==> src/rtl/ieee_conv_pkg.sv <==
// Shared types and constants for the IEEE-754 to 5.5 fixed-point conversion arbiter.
package ieee_conv_pkg;

   typedef enum logic [1:0] {
      IDLE,
      CONV,
      RESP
   } state_e;

   localparam int EXP_BIAS   = 127;
   localparam int MAX_POW    = 4;
   localparam int FIX_INT_W  = 5;
   localparam int FIX_FRAC_W = 5;

endpackage

==> src/rtl/ieee_conv_arbiter_if.sv <==
// Request/response bundle between the requesters/consumer (master) and the shared converter (slave).
interface ieee_conv_arbiter_if
   import ieee_conv_pkg::*;
#(
   parameter int NREQ = 4,
   parameter int IDW  = 2
);

   logic [NREQ-1:0]       req_valid;
   logic [32*NREQ-1:0]    req_data;
   logic [NREQ-1:0]       req_ready;
   logic                  resp_valid;
   logic                  resp_ready;
   logic [IDW-1:0]        resp_id;
   logic [FIX_INT_W-1:0]  resp_digit;
   logic [FIX_FRAC_W-1:0] resp_float;
   logic                  resp_err;

   modport master (
      output req_valid, req_data, resp_ready,
      input  req_ready, resp_valid, resp_id, resp_digit, resp_float, resp_err
   );

   modport slave (
      input  req_valid, req_data, resp_ready,
      output req_ready, resp_valid, resp_id, resp_digit, resp_float, resp_err
   );

endinterface

==> src/rtl/ieee_fix_core.sv <==
// Combinational IEEE-754 single to 5.5 fixed-point converter with range-error flag.
// Define IEEE_CONV_SAT_EN to return all-ones (instead of zero) for too-large operands.
module ieee_fix_core
   import ieee_conv_pkg::*;
(
   input  logic [31:0]           op,
   output logic [FIX_INT_W-1:0]  digit,
   output logic [FIX_FRAC_W-1:0] frac,
   output logic                  err
);

   logic       sign;
   logic [7:0] expo;
   logic [22:0] mant;
   logic       under;
   logic       over;
   logic [2:0] pow;
   logic [2:0] int_shamt;
   logic [4:0] int_full;

   always_comb begin
      sign  = op[31];
      expo  = op[30:23];
      mant  = op[22:0];
      under = sign || (expo < 8'(EXP_BIAS));
      over  = expo > 8'(EXP_BIAS + MAX_POW);
      err   = under || over;

      // pow is only meaningful in range; out-of-range results are overridden below
      pow       = 3'(expo - 8'(EXP_BIAS));
      int_shamt = 3'(MAX_POW) - pow;
      int_full  = {1'b1, mant[22:19]};
      digit     = int_full >> int_shamt;
      frac      = 5'((mant << pow) >> 18);

      if (err) begin
`ifdef IEEE_CONV_SAT_EN
         digit = under ? '0 : '1;
         frac  = under ? '0 : '1;
`else
         digit = '0;
         frac  = '0;
`endif
      end
   end

endmodule

==> src/rtl/ieee_conv_arbiter.sv <==
// Round-robin arbiter and IDLE/CONV/RESP sequencer sharing one ieee_fix_core among NREQ requesters.
module ieee_conv_arbiter
   import ieee_conv_pkg::*;
#(
   parameter int NREQ = 4,
   parameter int IDW  = 2
)(
   input  logic               clk,
   input  logic               rst,
   ieee_conv_arbiter_if.slave bus
);

   state_e                state_q, state_d;
   logic [IDW-1:0]        rr_ptr_q, rr_ptr_d;
   logic [IDW-1:0]        id_q, id_d;
   logic [31:0]           op_q, op_d;
   logic [IDW-1:0]        resp_id_q, resp_id_d;
   logic [FIX_INT_W-1:0]  resp_digit_q, resp_digit_d;
   logic [FIX_FRAC_W-1:0] resp_float_q, resp_float_d;
   logic                  resp_err_q, resp_err_d;

   logic                  grant_found;
   logic [IDW-1:0]        grant_idx;
   logic [IDW-1:0]        grant_next;
   logic [IDW-1:0]        cand;
   logic [31:0]           grant_word;
   logic [NREQ-1:0]       req_ready_c;
   int                    scan;

   logic [FIX_INT_W-1:0]  core_digit;
   logic [FIX_FRAC_W-1:0] core_frac;
   logic                  core_err;

   ieee_fix_core u_core (
      .op    (op_q),
      .digit (core_digit),
      .frac  (core_frac),
      .err   (core_err)
   );

   // Scan downward so the candidate closest to rr_ptr is written last and wins.
   always_comb begin
      grant_found = 1'b0;
      grant_idx   = '0;
      grant_word  = '0;
      scan        = 0;
      cand        = '0;
      for (int k = NREQ - 1; k >= 0; k--) begin
         scan = int'(rr_ptr_q) + k;
         if (scan >= NREQ) scan = scan - NREQ;
         cand = IDW'(scan);
         if (bus.req_valid[cand]) begin
            grant_found = 1'b1;
            grant_idx   = cand;
         end
      end
      for (int i = 0; i < NREQ; i++) begin
         if (grant_idx == IDW'(i)) grant_word = bus.req_data[32*i +: 32];
      end
      grant_next = (grant_idx == IDW'(NREQ - 1)) ? '0 : grant_idx + 1'b1;
   end

   always_comb begin
      req_ready_c = '0;
      if (!rst && state_q == IDLE && grant_found) req_ready_c[grant_idx] = 1'b1;
   end

   always_comb begin
      state_d      = state_q;
      rr_ptr_d     = rr_ptr_q;
      id_d         = id_q;
      op_d         = op_q;
      resp_id_d    = resp_id_q;
      resp_digit_d = resp_digit_q;
      resp_float_d = resp_float_q;
      resp_err_d   = resp_err_q;
      case (state_q)
         IDLE: begin
            if (grant_found) begin
               op_d     = grant_word;
               id_d     = grant_idx;
               rr_ptr_d = grant_next;
               state_d  = CONV;
            end
         end
         CONV: begin
            resp_id_d    = id_q;
            resp_digit_d = core_digit;
            resp_float_d = core_frac;
            resp_err_d   = core_err;
            state_d      = RESP;
         end
         RESP: begin
            if (bus.resp_ready) state_d = IDLE;
         end
         default: state_d = IDLE;
      endcase
   end

   always_ff @(posedge clk) begin
      if (rst) begin
         state_q      <= IDLE;
         rr_ptr_q     <= '0;
         id_q         <= '0;
         op_q         <= '0;
         resp_id_q    <= '0;
         resp_digit_q <= '0;
         resp_float_q <= '0;
         resp_err_q   <= 1'b0;
      end else begin
         state_q      <= state_d;
         rr_ptr_q     <= rr_ptr_d;
         id_q         <= id_d;
         op_q         <= op_d;
         resp_id_q    <= resp_id_d;
         resp_digit_q <= resp_digit_d;
         resp_float_q <= resp_float_d;
         resp_err_q   <= resp_err_d;
      end
   end

   assign bus.req_ready  = req_ready_c;
   assign bus.resp_valid = (state_q == RESP);
   assign bus.resp_id    = resp_id_q;
   assign bus.resp_digit = resp_digit_q;
   assign bus.resp_float = resp_float_q;
   assign bus.resp_err   = resp_err_q;

endmodule

==> src/flat_wrapper.sv <==
// flat-port wrapper written by rule: the top's interface ports become plain ports
module ieee_conv_arbiter_flat import ieee_conv_pkg::*;
#(
   parameter int NREQ = 4,
   parameter int IDW  = 2
)
  (clk, rst, bus_req_valid, bus_req_data, bus_resp_ready, bus_req_ready, bus_resp_valid, bus_resp_id, bus_resp_digit, bus_resp_float, bus_resp_err);
  ieee_conv_arbiter_if #(.NREQ(NREQ), .IDW(IDW)) bus_i ();
  input  logic clk;
  input  logic rst;
  input wire logic [$bits(bus_i.req_valid)-1:0] bus_req_valid;
  input wire logic [$bits(bus_i.req_data)-1:0] bus_req_data;
  input wire logic [$bits(bus_i.resp_ready)-1:0] bus_resp_ready;
  output wire logic [$bits(bus_i.req_ready)-1:0] bus_req_ready;
  output wire logic [$bits(bus_i.resp_valid)-1:0] bus_resp_valid;
  output wire logic [$bits(bus_i.resp_id)-1:0] bus_resp_id;
  output wire logic [$bits(bus_i.resp_digit)-1:0] bus_resp_digit;
  output wire logic [$bits(bus_i.resp_float)-1:0] bus_resp_float;
  output wire logic [$bits(bus_i.resp_err)-1:0] bus_resp_err;
  assign bus_i.req_valid = bus_req_valid;
  assign bus_i.req_data = bus_req_data;
  assign bus_i.resp_ready = bus_resp_ready;
  assign bus_req_ready = bus_i.req_ready;
  assign bus_resp_valid = bus_i.resp_valid;
  assign bus_resp_id = bus_i.resp_id;
  assign bus_resp_digit = bus_i.resp_digit;
  assign bus_resp_float = bus_i.resp_float;
  assign bus_resp_err = bus_i.resp_err;
  ieee_conv_arbiter #(.NREQ(NREQ), .IDW(IDW)) u_core (.clk(clk), .rst(rst), .bus(bus_i));
endmodule
==> config.mk <==
export PLATFORM = asap7
export DESIGN_NAME = ieee_conv_arbiter_flat
export DESIGN_NICKNAME = d
export VERILOG_FILES = /design/src/rtl/ieee_conv_pkg.sv /design/src/rtl/ieee_conv_arbiter_if.sv /design/src/rtl/ieee_fix_core.sv /design/src/rtl/ieee_conv_arbiter.sv /design/src/flat_wrapper.sv
export SDC_FILE = /design/constraint.sdc
export NUM_CORES = 1
export LEC_CHECK = 0
export BUFFER_PORTS_ARGS = -buffer_cell BUFx2_ASAP7_75t_R
export CAP_MARGIN = 20
export CORE_UTILIZATION = 31
export CORNER = TC
export CTS_CLUSTER_SIZE = 20
export DETAILED_ROUTE_END_ITERATION = 10
export GPL_TIMING_DRIVEN = 0
export HOLD_SLACK_MARGIN = 12.0
export PLACE_DENSITY_LB_ADDON = 0.2
export SLEW_MARGIN = 20
export SYNTH_ARGS = -nofsm -noshare
export SYNTH_HDL_FRONTEND = slang
export SYNTH_SLANG_ARGS = --single-unit
==> constraint.sdc <==
# times in ps, capacitances in fF
create_clock -name clk -period 300 [get_ports clk]
set_input_delay 75 -clock clk [delete_from_list [all_inputs] [get_ports clk]]
set_output_delay 75 -clock clk [all_outputs]
set_load 5 [all_outputs]
==> metrics.md <==
| Metric | Value |
|---|---|
| Run status | `complete, but fails checks` |
| Failing checks | `negative setup slack` |
| Post-route ant nets | `0` |
| Layout fillers | `747` |
| Top FF cell, synth | `DFFHQNx1` |
| Maximum VDD drop | `~2.2 mV` |
| Post-synthesis sequential area ratio | `25.88%` |
| Syn nets | `a little over 500` |
| Hpwl dp | `1013 um` |
| Initial DRC count | `168` |
| Port buffer count | `107` |
| Final GP Congestion | `0.5341` |
| # IOs | `153` |
| Layout Cells excl Fill | `589` |
| Area of the core | `142.4 um2` |
| Relative slew slack | `approximately four fifths` |
| Die height | `between 10 and 15 um` |
| Crit path required time | `225 ps` |
| Fmax | `2.945 GHz` |
| Die area | `197.6 um2` |
| Fin. Hold Viols | `0` |
| Drt wl/cell | `between 2 and 2.5 um` |
| Most frequent CP cell | `BUFx6f` |
| Vias in the first global route | `4006` |
| Worst-path fanout max | `6` |
| # DRC | `0` |
| Final setup vio count | `5` |
| Area delta synth->final | `31.35%` |
| Total GRT Usage | `7.723%` |
| Flop and latch count out of synthesis | `40` |
| Syn. warnings | `1` |
| Pwr dens | `approximately 10000 mW/mm2` |
| Startpoint types | `flip-flop` |
| Hold crit path type | `primary input to flip-flop` |
| Largest net degree at the start of global routing | `15` |
| Clock slew at reported path FFs | `24 ps` |
| Synth Instances | `around 370` |
| Layout Nets | `635` |
| Max-slew violations | `0` |
| First-pass GRT wire length | `1953 um` |
| GRT overflow | `0` |
| Area of the multi-input gates | `29.22 um2` |
| RSZ-0062 raised after global routing | `true` |
| Die X | `14.06 um` |
| Worst-path cell chain | `BUFx6f, NAND2x2, AO32x1, AO32x2, AND2x4, BUFx6f` |
| Pre-CTS WS | `-67.51 ps` |
| Period utilisation layout | `113.2%` |
| Endpoint class of the critical path | `primary output` |
| Mapped cell area | `45.07 um2` |
| Sequential Area | `between 10 and 15 um2` |
| Placement Cell Area | `about 56 um2` |
| Drt total wl | `between 1000 and 1500 um` |
| CTS tree | `done` |
| Worst-Skew Late Latency | `roughly 57 ps` |
| P_leak | `around 54 nW` |
| Critical path type | `flip-flop to primary output` |
| Largest stage delay, worst path | `57 ps` |
| Diodes inserted | `0` |
| Worst Skew | `around 4.6 ps` |
| Vias | `4191` |
| Worst slew pin tran | `slightly below 70 ps` |
| Max cap viols | `0` |
| Placed Cells incl. Taps | `~570` |
| Syn avg cell area | `0.1215 um2` |
| DRT Pass-1 Iters | `4` |
| CTS root buffer | `BUFx4` |
| CP max-delay cell | `DFFHQNx1` |
| Share of cells above drive strength 1 | `65.27%` |
| Longest Clk Path Bufs | `2` |
| Clock sinks | `40` |
| Fin area | `59.19 um2` |
| Async set-reset flop share out of synthesis | `0%` |
| Initial core utilization | `31.64%` |
| Setup WS post-layout | `-39.59 ps` |
| Drt via density | `7.115` |
| Shortest period the worst path allows | `339.6 ps` |
| Rows | `44` |
| Netlist cell types | `30` |
| Worst Path Arrival | `~260 ps` |
| CTS buffer count | `5` |
| H-Tree Depth | `2` |
-- critical path, delay by kind of cell (launching register included) --
| family | cells | cell delay [ps] |
|---|---|---|
| flops | 1 | 57 |
| compound gates | 2 | 73 |
| buf+inv | 2 | 42 |
| simple gates | 2 | 33 |
-- what timing repair did --
action / 4_1_cts / 5_1_grt
hold buffers: 0 / 0
setup buffers: 15 / 2
gates resized for setup: 28 / 10
cloned: 0 / 2
endpoints found under the setup margin: 4 / 17
pin swaps: 8 / 4
-- final timing paths --
path	start	end	slack (ps)	depth (start not counted)
setup reg to reg	u_core.rr_ptr_q[1]	u_core.op_q[25]	-0.01	9
hold / removal	bus_resp_ready	u_core.state_q[1]	58	4
setup / recovery	u_core.rr_ptr_q[0]	bus_req_ready[0]	-40	6
hold reg to reg	u_core.bus.resp_digit[3]	u_core.bus.resp_digit[3]	66	2
-- layer usage --
metal  wire length (um)  GRT usage [%]  part of all wire (%)
M4                  111          2.206                   8.8
M7                    0              0                     0
M3                  564          14.74                    45
M2                  533          18.24                    42
M5                   56          2.471                   4.4
M6                    0              0                     0
-- where the power goes --
group | switching [mW] | leakage (nW) | internal, mW
clock network | 0.0531 | 0.946 | 0.0437
registers | 0.0206 | 9.04 | 0.187
logic | 0.133 | 44.2 | 0.173
-- state kept, by name (all words and copies together), names as in the netlist --
register               cells
u_core.op_q               21
u_core.bus.resp_digit      5
u_core.bus.resp_float      5
u_core.bus.resp_id         2
u_core.id_q                2
u_core.rr_ptr_q            2
u_core.state_q             2
u_core.bus.resp_err        1
-- cell type report --
| class | instances | share of cell area (%) |
|---|---|---|
| multi-input combinational | 266 | 49.36 |
| clock inverter | 1 | 0.1232 |
| inverter | 29 | 2.241 |
| timing repair buffer | 126 | 17.54 |
| clock buffer | 7 | 1.256 |
| tap | 88 | 4.335 |
| buffer | 32 | 5.419 |
| sequential | 40 | 19.73 |
-- Yosys cell counts, types with 4 or more instances --
cell type	number	area, um2
BUFx2	22	1.604
BUFx6f	5	0.7290
OA21x2	30	3.062
OA211x2	94	10.96
AO221x2	4	0.6415
OR4x1	4	0.4082
NAND2x1	28	2.449
AO221x1	18	2.624
AO21x1	22	1.925
INVx1	28	1.225
OR2x2	14	1.225
DFFHQNx1	40	11.66
AND2x2	9	0.7873
AOI21x1	8	0.9331
OR3x1	16	1.400
BUFx3	7	0.6124
-- layout by cell type (no fill, tap or decap), types with 4 or more instances in the layout --
| cell type | synthesis | layout |
|---|---|---|
| AND2x4 | 0 | 4 |
| AND2x2 | 9 | 5 |
| DFFHQNx1 | 40 | 39 |
| AO221x1 | 18 | 17 |
| OR3x1 | 16 | 16 |
| BUFx2 | 22 | 118 |
| BUFx6f | 5 | 15 |
| OR4x1 | 4 | 4 |
| OA211x2 | 94 | 94 |
| BUFx4 | 0 | 5 |
| BUFx3 | 7 | 19 |
| NAND2x1 | 28 | 27 |
| OR2x2 | 14 | 14 |
| BUFx4f | 2 | 5 |
| AO221x2 | 4 | 5 |
| OA21x2 | 30 | 30 |
| AOI21x1 | 8 | 8 |
| INVx1 | 28 | 28 |
| AO21x1 | 22 | 22 |
-- cells by family after synthesis --
| family | count (synthesis) | share of synthesized area (%) |
|---|---|---|
| buffers and inverters | 65 | 9.964 |
| AND/OR/NAND/NOR | 81 | 16.76 |
| XOR/XNOR | 2 | 0.7117 |
| AO/OA/AOI/OAI | 183 | 46.68 |
| flip-flops | 40 | 25.88 |
-- through the flow --
stage	total power [mW]	hold slack, ps	setup TNS [ps]	utilization [%]
after CTS	0.6062	57.05	-140.2	41.17
after global routing	0.6317	56.28	-191.7	41.56
after floorplan	0.4441	64.63	-29.97	-
after global placement	0.4969	66.35	-275.7	39.23
after detailed placement	0.4978	66.46	-279.9	39.23
final	0.6106	58.21	-132.3	41.56
Power figures use the tool's default switching activity.
